`config.mk`:
```
export PLATFORM = ihp-sg13g2
export DESIGN_NAME = ptw_sv39
export DESIGN_NICKNAME = d
export VERILOG_FILES = /design/src/rtl/ptw_sv39.sv
export SDC_FILE = /design/constraint.sdc
export NUM_CORES = 1
export LEC_CHECK = 0
export BUFFER_PORTS_ARGS = -buffer_cell sg13g2_buf_2
export CAP_MARGIN = 10
export CORE_ASPECT_RATIO = 0.5
export CORE_MARGIN = 20
export CORE_UTILIZATION = 51
export DETAILED_ROUTE_END_ITERATION = 7
export GPL_TIMING_DRIVEN = 0
export PLACE_DENSITY = 0.82
export SLEW_MARGIN = 40
export SYNTH_ARGS = -nofsm -noshare
export SYNTH_HDL_FRONTEND = slang
export SYNTH_SLANG_ARGS = --single-unit
```
`constraint.sdc`:
```
create_clock -name clk -period 3.55 [get_ports clk]
set_input_delay 0.71 -clock clk [delete_from_list [all_inputs] [get_ports clk]]
set_output_delay 0.71 -clock clk [all_outputs]
set_load 0.02 [all_outputs]
```
`src/rtl/ptw_sv39.sv`:
```
// Sv39 hardware page-table walker: three-level walk over a single-beat PTE read port.
// Optional macro PTW_AD_CHECK_EN: when defined, a leaf PTE with A=0 is reported as a page fault.
module ptw_sv39 #(
    parameter int PA_W = 56
) (
    input  logic            clk,
    input  logic            rst,
    input  logic            req_valid,
    output logic            req_ready,
    input  logic [26:0]     req_vpn,
    input  logic [63:0]     satp,
    input  logic            flush,
    output logic            mem_req,
    output logic [PA_W-1:0] mem_addr,
    input  logic            mem_ack,
    input  logic [63:0]     mem_rdata,
    output logic            resp_valid,
    output logic [43:0]     resp_ppn,
    output logic [1:0]      resp_level,
    output logic            resp_fault,
    output logic [2:0]      dbg_state
);

    // Handshake: a request transfers when req_valid & req_ready are both high on a
    // rising edge, except that a same-cycle flush wins and the request is dropped.
    // The memory side sees mem_req/mem_addr held until mem_ack; mem_ack may arrive
    // in the very cycle mem_req first rises.
    typedef enum logic [2:0] {
        IDLE  = 3'd0,
        L2    = 3'd1,
        L1    = 3'd2,
        L0    = 3'd3,
        DONE  = 3'd4,
        ABORT = 3'd5
    } state_t;

    state_t      state, state_d;
    logic [26:0] vpn_q, vpn_d;
    logic [43:0] table_ppn, table_d;
    logic [1:0]  lvl, lvl_d;
    logic [43:0] rppn_d;
    logic [1:0]  rlvl_d;
    logic        rfault_d;

    logic        pte_v, pte_r, pte_w, pte_x;
    logic [43:0] pte_ppn;
    logic        pte_bad, pte_leaf, misalign, ad_bad, walking;
    logic [8:0]  vpn_sel;
    logic [43:0] leaf_ppn;
    logic [55:0] addr_full;
    logic        unused_bits;

    assign pte_v    = mem_rdata[0];
    assign pte_r    = mem_rdata[1];
    assign pte_w    = mem_rdata[2];
    assign pte_x    = mem_rdata[3];
    assign pte_ppn  = mem_rdata[53:10];
    assign pte_bad  = !pte_v || (!pte_r && pte_w);
    assign pte_leaf = pte_r || pte_x;
    assign misalign = ((lvl == 2'd2) && (pte_ppn[17:0] != 18'd0)) ||
                      ((lvl == 2'd1) && (pte_ppn[8:0] != 9'd0));
`ifdef PTW_AD_CHECK_EN
    assign ad_bad = !mem_rdata[6];
`else
    assign ad_bad = 1'b0;
`endif
    assign unused_bits = ^{mem_rdata[63:54], mem_rdata[9:4], satp[59:44]};

    always_comb begin
        vpn_sel  = vpn_q[8:0];
        leaf_ppn = pte_ppn;
        case (lvl)
            2'd2: begin
                vpn_sel  = vpn_q[26:18];
                leaf_ppn = {pte_ppn[43:18], vpn_q[17:9], vpn_q[8:0]};
            end
            2'd1: begin
                vpn_sel  = vpn_q[17:9];
                leaf_ppn = {pte_ppn[43:9], vpn_q[8:0]};
            end
            default: begin
                vpn_sel  = vpn_q[8:0];
                leaf_ppn = pte_ppn;
            end
        endcase
    end

    // Table base has zero low bits, so base + vpn*8 is a plain concatenation.
    assign addr_full = {table_ppn, vpn_sel, 3'b000};
    assign walking   = (state == L2) || (state == L1) || (state == L0) || (state == ABORT);
    assign mem_req   = walking;
    assign mem_addr  = walking ? PA_W'(addr_full) : '0;
    assign req_ready = (state == IDLE);
    assign resp_valid = (state == DONE) && !flush;
    assign dbg_state = state;

    always_comb begin
        state_d  = state;
        vpn_d    = vpn_q;
        table_d  = table_ppn;
        lvl_d    = lvl;
        rppn_d   = resp_ppn;
        rlvl_d   = resp_level;
        rfault_d = resp_fault;
        case (state)
            IDLE: begin
                if (req_valid && !flush) begin
                    vpn_d   = req_vpn;
                    table_d = satp[43:0];
                    lvl_d   = 2'd2;
                    if (satp[63:60] == 4'd0) begin
                        rppn_d   = {17'b0, req_vpn};
                        rlvl_d   = 2'd0;
                        rfault_d = 1'b0;
                        state_d  = DONE;
                    end else if (satp[63:60] == 4'd8) begin
                        state_d = L2;
                    end else begin
                        rppn_d   = 44'd0;
                        rlvl_d   = 2'd0;
                        rfault_d = 1'b1;
                        state_d  = DONE;
                    end
                end
            end
            L2, L1, L0: begin
                if (flush) begin
                    // Outstanding read must still complete before the port is free.
                    state_d = mem_ack ? IDLE : ABORT;
                end else if (mem_ack) begin
                    if (pte_bad || (pte_leaf && (misalign || ad_bad)) ||
                        (!pte_leaf && (lvl == 2'd0))) begin
                        rppn_d   = 44'd0;
                        rlvl_d   = lvl;
                        rfault_d = 1'b1;
                        state_d  = DONE;
                    end else if (pte_leaf) begin
                        rppn_d   = leaf_ppn;
                        rlvl_d   = lvl;
                        rfault_d = 1'b0;
                        state_d  = DONE;
                    end else begin
                        table_d = pte_ppn;
                        lvl_d   = lvl - 2'd1;
                        state_d = (lvl == 2'd2) ? L1 : L0;
                    end
                end
            end
            DONE: state_d = IDLE;
            ABORT: begin
                if (mem_ack) state_d = IDLE;
            end
            default: state_d = IDLE;
        endcase
    end

    always_ff @(posedge clk or posedge rst) begin
        if (rst) begin
            state      <= IDLE;
            vpn_q      <= 27'd0;
            table_ppn  <= 44'd0;
            lvl        <= 2'd0;
            resp_ppn   <= 44'd0;
            resp_level <= 2'd0;
            resp_fault <= 1'b0;
        end else begin
            state      <= state_d;
            vpn_q      <= vpn_d;
            table_ppn  <= table_d;
            lvl        <= lvl_d;
            resp_ppn   <= rppn_d;
            resp_level <= rlvl_d;
            resp_fault <= rfault_d;
        end
    end

endmodule
```
After elaboration in Yosys (flattened, before gate mapping)
Cells that the tools add are included.
- $add $sub $neg: 1
- div/mod/pow operators: 0
- multipliers: 0
- muxes and demuxes: 50
- bitwise operators: 0
- magnitude comparators: 0
- shift-type cells: 0
- equality and inequality tests: 17
- reduce and logical (&&, ||, !) cells: 30
- operator list (kind ; number):
    44-bit two-way mux ; 12
    44-bit case mux with 2 select lines ; 2
    56-bit two-way mux ; 1
    18-bit case mux with 2 select lines ; 1
    3-bit two-way mux ; 9
    2-bit two-way mux ; 12
    9-bit case mux with 2 select lines ; 1
    18-bit nonzero test ; 1
    6-bit AND reduction ; 2
    2-bit inequality test (second input constant) ; 5
    3-bit inequality test (second input constant) ; 3
    3-bit case mux with 3 select lines ; 1
    9-bit nonzero test ; 1
    1-bit logical OR ; 8
    1-bit two-way mux ; 8
    2-bit case mux with 2 select lines ; 2
    1-bit logical AND ; 7
    3-bit by 2-bit == test with 1-bit output (second input constant) ; 2
    3-bit == test (second input constant) ; 2
    4-bit == test (second input constant) ; 1
    1-bit zero test ; 4
    4-bit zero test ; 1
    3-bit by 1-bit == test with 1-bit output (second input constant) ; 1
    3-bit zero test ; 1
    10 further kinds ; 10
- memories kept: 0
- memory bits (read-only): 0
- bits in latches: 0
- bits of input ports: 160
- output and inout bits: 109
- flip-flop bits (word level): 123
- RAM bits: 0

Logic depth before layout (Yosys ltp)
Gate-level depths: netlist of the first run.
- word-level depth: 10
- depth in mapped cells: 10
- mapped depth without buffers: 6

Worst setup path before layout of the first run
OpenSTA, ideal clock, no wires.
- kind: input to output
- from: input port flush
- to: output port resp_valid
- setup slack: 1767 ps
- cell stages on the path: 2
- buffers on the path: 1
- arrival time: 1073 ps
- path through: buf_1 nor3_1
- cells in the longest elaborated chain, start to end: 2
- RTL lines (what ; RTL line ; text):
    start, declared ; 12 ; input logic flush,
    1-bit zero test ; 94 ; assign resp_valid = (state == DONE) && !flush;
    1-bit logical AND ; 94 ;
    end, declared ; 17 ; output logic resp_valid,
Every way passes these cells.

Worst setup path in the final report of the first run
- from: register lvl[0]
- to: output port mem_addr[9]
- cells in the longest elaborated chain, start to end: 3
- elaborated cells between the ends (all ways): 4
- classes of those cells: eq/ne (2); mux (2)
- RTL lines (what ; RTL line ; text):
    start, declared ; 40 ; logic [1:0] lvl, lvl_d;
    start signal, assigned ; 170 ; lvl <= lvl_d;
    2-bit by 1-bit == test with 1-bit output / 2-bit == test (equally long branches) ; 72 ; case (lvl)
    9-bit case mux with 2 select lines * ; 72 ;
    56-bit two-way mux * ; 92 ; assign mem_addr = walking ? PA_W'(addr_full) : '0;
    end, declared ; 14 ; output logic [PA_W-1:0] mem_addr,
Mark *: on every way between the ends. The rest lies on a longest branch, timed or not.

==> results of run 1 <==
==> stage by stage <==
step	util	hold slack [ns]	total power, W	TNS [ns]
3_5_place_dp	0.640	0.275	0.00450	0
3_3_place_gp	0.618	0.271	0.00437	-34.02
6_report	0.706	0.279	0.00643	0
2_1_floorplan	-	0.262	0.00382	0
5_1_grt	0.706	0.292	0.00665	0
4_1_cts	0.706	0.281	0.00641	0
==> power by group through the flow <==
stage               clock, W  combinational [W]  sequential [W]
floorplan                  0            0.00106         0.00276
global placement           0            0.00161         0.00276
detailed placement         0            0.00173         0.00277
CTS                  0.00188            0.00176         0.00276
global route         0.00196            0.00190         0.00279
finish               0.00189            0.00178         0.00276
==> layout make-up <==
class	count	area, sq um
Fill cell	1046	6760
Sequential cell	123	6030
Multi-Input combinational cell	499	5270
Timing Repair Buffer	302	2610
Clock buffer	49	1500
Buffer	58	700
Inverter	17	92.5
Clock inverter	5	27.2
Tie cell	3	21.8
==> final timing paths <==
kind | from | to | slack (ns) | cells after the start
worst max-delay path | lvl[0] | mem_addr[9] | 1.02 | 9
worst min-delay path | resp_ppn[36] | resp_ppn[36] | 0.28 | 2
min in group asynchronous | rst | vpn_q[5] | 0.89 | 4
worst max register to register | lvl[0] | resp_ppn[4] | 1.49 | 13
worst min register to register | resp_ppn[36] | resp_ppn[36] | 0.28 | 2
max in group asynchronous | rst | resp_ppn[23] | 1.70 | 8
==> flip-flops by register name (all words and copies together) (netlist names) <==
name,cells
lvl,2
resp_fault,1
table_ppn,44
dbg_state,3
resp_level,2
vpn_q,27
resp_ppn,44
==> tightest hold or removal path: cells and delay by family, from the launching register on <==
kind | cells | cell delay [ns]
AND/OR/NAND/NOR | 1 | 0.04
flip-flops | 1 | 0.17
AO/OA/AOI/OAI | 1 | 0.04
==> cells by family (layout without fill, tap and decap cells) <==
group	Yosys count	count (layout)
compound gates	176	176
mux	74	74
xor+xnor	1	1
simple gates	248	248
other cells	1	3
flops	123	123
buf+inv	75	431
==> cells in the final DEF (no fill, tap or decap), types with 10 or more instances in the layout <==
cell,instances
sg13g2_a21o_1,37
sg13g2_a21oi_1,56
sg13g2_a221oi_1,10
sg13g2_a22oi_1,11
sg13g2_and2_1,81
sg13g2_buf_1,101
sg13g2_buf_16,18
sg13g2_buf_2,243
sg13g2_buf_8,42
sg13g2_dfrbpq_1,123
sg13g2_inv_1,22
sg13g2_mux2_1,74
sg13g2_nand2_1,104
sg13g2_nor2b_1,29
sg13g2_o21ai_1,62
==> per-layer routing <==
metal	up-vias	part of all wire	track usage
Metal1	3194	-	-
Metal4	7	0.067	0.00477
Metal2	3177	0.54	0.328
Metal5	-	0.0014	0
Metal3	381	0.39	0.173
==> Implementation_results.wiki, run 1 <==
{| class="wikitable"
! Metric !! Value
|-
| Resized Gates After CTS || 0
|-
| Upper clock frequency limit || 395 MHz
|-
| Compound-gate portion of the synthesized area || 0.149
|-
| Overall global routing resource usage || 0.121
|-
| Die extent in x || 258 um
|-
| Total number of tap cells || 0
|-
| Global placement routability congestion || 0.499
|-
| Transition time of the tightest slew-check pin || 0.328 ns
|-
| Switching part of the total || 0.271
|-
| Via count of the routed design || 6,759
|-
| Antenna violations before repair || 0
|-
| Stage delay of the slowest cell on the critical path || 0.22 ns
|-
| Type of the most critical hold path || reg -> reg
|-
| Sum of routed wire segments on Metal2 || 19,300 um
|-
| Final instance area || 0.0163 sq mm
|-
| Worst setup slack after layout || 1.02 ns
|-
| Relative max-transition margin || 0.869
|-
| Area share of xor/xnor cells in the synthesized design || 0.00120
|-
| Library cell with the largest summed area after synthesis || sg13g2_dfrbpq_1
|-
| Placed standard-cell area || 0.0147 sq mm
|-
| Flip-flop and latch count after synthesis || 123
|-
| Final worst path period share || 0.714
|-
| Violations in the final reports || fanout limit
|-
| Largest buffer count on any clock path || 3
|-
| Estimated wirelength of the detail-placed design || 28,700 um
|-
| Die Y || 149 um
|-
| Worst path slowest cell || sg13g2_buf_1
|-
| Iter 0 DRT Violations || 401
|-
| Mux contribution to synthesized area || 0.111
|-
| Kind of cell adding the most delay to the critical path || buffers and inverters
|-
| Final worst clock skew || 0.00728 ns
|-
| Relative area change from synthesis to final layout || 34.4%
|-
| Residual DRC || 0
|-
| Synthesized-area fraction occupied by and/or/nand/nor cells || 0.174
|-
| Cell Count, Final, Fillers Out || 1,056
|-
| Clock Pin Slew Worst Setup and Hold Paths || 0.03 ns
|-
| Most used flip-flop cell after synthesis || sg13g2_dfrbpq_1
|-
| Cell with the most instances after synthesis || sg13g2_dfrbpq_1
|-
| CTS root buffer || sg13g2_buf_8
|-
| Number of nets with antenna violations after detailed routing || 0
|-
| Gate Count Post-Synth || 698
|-
| Core Box Area || 0.0230 sq mm
|-
| Ys Warns || 1
|-
| Number of hold buffers added after CTS || 0
|-
| Num rows || 28
|-
| Total count of hold-check failures in the final report || 0
|-
| Status || finished, violations left
|-
| Total detailed-routing wirelength || 35,900 um
|-
| Total number of clock tree sinks || 123
|-
| Startpoint class of the critical path || flop
|-
| Diodes inserted || 0
|-
| Vias in the first global route || 6,570
|-
| Power density over the cells || 396 mW/mm^2
|-
| Largest family of logic cells by synthesized area || simple AND/OR/NAND/NOR gates
|-
| Largest driver fanout on the critical path || 8
|-
| Reported max-cap violation count || 0
|-
| Combinational power share || 0.276
|-
| Count of unique library cells instantiated by Yosys || 30
|-
| Global-route wire length before repair || 51,700 um
|-
| Leading post-synthesis cells by instance count || sg13g2_dfrbpq_1 (123), sg13g2_nand2_1 (104), sg13g2_and2_1 (81), sg13g2_mux2_1 (74), sg13g2_o21ai_1 (62)
|-
| Worst skew pair latency || 0.37 ns
|-
| Ordered cell list for the critical path || buf_8, buf_1, buf_1, buf_1, buf_1, a21oi_1, o21ai_1, and2_1, buf_2
|-
| Share of synthesized area occupied by flip-flops and latches || 0.498
|-
| Total setup buffers inserted after CTS || 0
|-
| Share of cells above drive strength 1 || 0.298
|-
| I/O pin cnt || 269
|-
| Drt first pass iters || 5
|-
| Post-placement worst setup slack || 0.886 ns
|-
| Effective utilization at floorplan || 0.526
|-
| Worst path arrival time || 1.82 ns
|-
| Final slew viol count || 0
|-
| Leakage || 562 nW
|-
| RSZ-0062 raised after global routing || false
|-
| Min Clock Period, post-route || 2.53 ns
|-
| Number of cells in the design after placement || 1,002
|-
| Number of port buffers || 232
|-
| Clock share of power || 0.294
|-
| Wire length per cell after detailed routing || 34.0 um
|-
| Psw || 0.00175 W
|-
| Total standard cell area after synthesis || 0.0121 sq mm
|-
| TritonCTS Buffers || 49
|-
| WL Metal4 || 2400 um
|-
| Clock tree from TritonCTS || built
|-
| Mean instance size in the synthesized netlist || 17.3 sq um
|-
| Worst IR Drop VDD || 0.0109 V
|-
| Kind of critical path || reg -> out
|-
| Leading cell types by total area after synthesis || sg13g2_dfrbpq_1 (50%), sg13g2_mux2_1 (11%), sg13g2_nand2_1 (6.2%)
|-
| Design internal power || 0.00468 W
|-
| Number of levels in the clock H-tree || 5
|-
| Critical Path End Type || output port
|-
| Worst path bufs/invs || 6
|-
| Net count of the finished layout || 1,213
|-
| GRT overflow || 0
|-
| Largest net degree at the start of global routing || 17
|-
| Pins over their fanout limit || 1
|-
| Required time reported for the critical path endpoint || 2.84 ns
|-
| # setup viols final || 0
|-
| Synth top area share || 0.498
|-
| Most common cell type on the critical path || sg13g2_buf_1
|-
| Die Outline Area || 0.0384 sq mm
|-
| Register share of total power || 0.430
|-
| Metal3 routed WL || 14,200 um
|-
| Drt via density || 6.40
|}
Note: power is estimated with default switching activity, not from simulation.
==> inputs of run 2 (changes only) <==
==> constraint.sdc (replaced) <==
create_clock -name clk -period 2.6 [get_ports clk]
set_input_delay 0.52 -clock clk [delete_from_list [all_inputs] [get_ports clk]]
set_output_delay 0.52 -clock clk [all_outputs]
set_load 0.02 [all_outputs]
==> Implementation_results.wiki, run 2 (same netlist as run 1, synthesis figures left out) <==
{| class="wikitable"
! Metric !! Value
|-
| Relative max-transition margin || 0.853 (-0.0164)
|-
| Drt via density || 6.31 (-1.4%)
|-
| Kind of critical path || reg -> out
|-
| Metal3 Use GR || 0.170 (-0.00259)
|-
| Endpoint of the most critical register-to-register path || resp_ppn[1]
|-
| Largest net degree at the start of global routing || 17 (unchanged)
|-
| Total number of tap cells || 0 (unchanged)
|-
| Most used routing layer in global routing || Metal2
|-
| Core Box Area || 0.0230 sq mm (unchanged)
|-
| Share of cells above drive strength 1 || 0.299 (+0.000947)
|-
| Status || finished, violations left
|-
| Final slew viol count || 0 (unchanged)
|-
| Violations in the final reports || fanout limit
|-
| Post-placement worst setup slack || 0.0834 ns (-0.802 ns)
|-
| Residual DRC || 0 (unchanged)
|-
| Total detailed-routing wirelength || 35,200 um (-1.8%)
|-
| Via count of the routed design || 6,665 (-1.4%)
|-
| Final worst clock skew || 0.00517 ns (-0.00211 ns)
|-
| Total setup buffers inserted after CTS || 0 (unchanged)
|-
| Total number of clock tree sinks || 123 (unchanged)
|-
| Largest driver fanout on the critical path || 8 (unchanged)
|-
| Worst path arrival time || 1.78 ns (-0.04 ns)
|-
| Filler instances || 1,055 (+0.86%)
|-
| Number of cells on the worst hold path || 2 (unchanged)
|-
| Number of cells in the design after placement || 1,002 (unchanged)
|-
| Reported max-cap violation count || 0 (unchanged)
|-
| Net count of the finished layout || 1,213 (unchanged)
|-
| TritonCTS Buffers || 49 (unchanged)
|-
| Critical Path End Type || output port
|-
| Total count of hold-check failures in the final report || 0 (unchanged)
|-
| Relative area change from synthesis to final layout || 34.4% (about the same)
|-
| Antenna violations before repair || 0 (unchanged)
|-
| Clock Pin Slew Worst Setup and Hold Paths || 0.02 ns (about the same)
|-
| Most common cell after layout, fill and taps aside || sg13g2_buf_2
|-
| Worst reg2reg path startpoint || lvl[1]
|-
| Number of levels in the clock H-tree || 5 (unchanged)
|-
| Top flop regs || resp_ppn (44), table_ppn (44), vpn_q (27)
|-
| Overall global routing resource usage || 0.118 (-0.00345)
|-
| Global-route wire length before repair || 50,700 um (-1.9%)
|-
| Iter 0 DRT Violations || 408 (+1.7%)
|-
| Worst IR Drop VDD || 0.0124 V (+13%)
|-
| Diodes inserted || 0 (unchanged)
|-
| Commonest non-fill, non-tap cells in the layout || sg13g2_buf_2 (243), sg13g2_dfrbpq_1 (123), sg13g2_nand2_1 (104)
|-
| Fraction of Metal4 tracks used by global routing || 0.00233 (-0.00244)
|-
| Source of the worst hold timing path || table_ppn[22]
|-
| Wire length per cell after detailed routing || 33.3 um (-1.8%)
|-
| Metal2 GRT Util || 0.318 (-0.0100)
|-
| # setup viols final || 0 (unchanged)
|-
| Destination of the worst hold path || table_ppn[22]
|-
| Clock tree from TritonCTS || built
|-
| Power density over the cells || 537 mW/mm^2 (+36%)
|-
| Pins over their fanout limit || 1 (unchanged)
|-
| Register-to-register setup slack || 0.49 ns (-1.00 ns)
|-
| Number of nets with antenna violations after detailed routing || 0 (unchanged)
|-
| Number of hold buffers added after CTS || 0 (unchanged)
|-
| CTS root buffer || sg13g2_buf_8
|-
| Cell Count, Final, Fillers Out || 1,056 (unchanged)
|-
| Transition time of the tightest slew-check pin || 0.369 ns (+0.0411 ns)
|-
| Estimated wirelength of the detail-placed design || 28,500 um (-0.55%)
|-
| Type of the most critical hold path || reg -> reg
|-
| R2r worst-path depth || 13 (unchanged)
|-
| Die extent in x || 258 um (unchanged)
|-
| Startpoint class of the critical path || flop
|-
| Leakage || 560 nW (-0.27%)
|-
| Final-layout setup total negative slack || 0 ns (unchanged)
|-
| Worst skew pair latency || 0.36 ns (about the same)
|-
| Num rows || 28 (unchanged)
|-
| Largest buffer count on any clock path || 3 (unchanged)
|-
| Effective utilization at floorplan || 0.526 (unchanged)
|-
| Vias in the first global route || 6,550 (-0.30%)
|-
| Number of port buffers || 232 (unchanged)
|-
| Die Outline Area || 0.0384 sq mm (unchanged)
|-
| GRT overflow || 0 (unchanged)
|-
| Worst setup slack after layout || 0.300 ns (-0.716 ns)
|-
| I/O pin cnt || 269 (unchanged)
|-
| Global placement routability congestion || 0.499 (about the same)
|-
| Resized Gates After CTS || 0 (unchanged)
|-
| Die Y || 149 um (unchanged)
|-
| Drt first pass iters || 4 (-1)
|-
| Upper clock frequency limit || 435 MHz
|-
| Required time reported for the critical path endpoint || 2.08 ns (-0.76 ns)
|-
| Min Clock Period, post-route || 2.30 ns
|-
| RSZ-0062 raised after global routing || false
|-
| Final core area utilization || 0.706 (about the same)
|-
| Final worst path period share || 0.885
|}
run 2: cell count changes in the layout (fill, tap and decap cells not counted):
cell and change:
sg13g2_inv_1 -1, sg13g2_inv_2 +1
run 2: stage by stage:
stage	area (sq um)	hold slack, ns	total power [W]
after floorplan	12100	0.262	0.00520
after global placement	14200	0.271	0.00595
after detailed placement	14700	0.276	0.00613
after CTS	16300	0.281	0.00871
after global routing	16300	0.292	0.00903
final	16300	0.282	0.00873
run 2: how the worst max path moves through the flow:
stage | cells past startpoint | end | slack (ns) | start
6_report | 9 | mem_addr[9] | 0.30 | lvl[0]
5_1_grt | 9 | mem_addr[28] | 0.18 | dbg_state[1]
4_1_cts | 9 | mem_addr[9] | 0.32 | lvl[0]
3_5_place_dp | 13 | resp_ppn[2] | 0.08 | mem_rdata[27]
3_3_place_gp | 2 | resp_ppn[13] | 0.30 | rst
2_1_floorplan | 1 | dbg_state[0] | 0.79 | rst
run 2: layer usage:
metal	vias up	part of all wire	wire (um)
Metal1	3186	-	-
Metal2	3177	0.55	19300
Metal3	296	0.40	13900
Metal4	6	0.054	1890
Metal5	-	0.0011	38
run 2: where the power goes:
part,switching [W],internal (W)
sequential,0.000286,0.00348
combinational,0.00130,0.00109
clock,0.000746,0.00183
run 2: worst max-delay path, cell delays in order, from the launching register on:
cell	delay [ns]
sg13g2_dfrbpq_1	0.18
sg13g2_buf_8	0.08
sg13g2_buf_1	0.11
sg13g2_buf_1	0.21
sg13g2_buf_1	0.16
sg13g2_buf_1	0.21
sg13g2_a21oi_1	0.12
sg13g2_o21ai_1	0.12
sg13g2_and2_1	0.11
sg13g2_buf_2	0.10
run 2: layout make-up:
class | instances | area [sq um] | area share
tie cells | 3 | 21.8 | 0.00134
clock buffers | 49 | 1500 | 0.0925
inverters | 17 | 94.3 | 0.00580
flip-flops and latches | 123 | 6030 | 0.371
repair buffers | 302 | 2610 | 0.161
multi-input cells | 499 | 5270 | 0.324
plain buffers | 58 | 700 | 0.0431
clock inverters | 5 | 27.2 | 0.00167
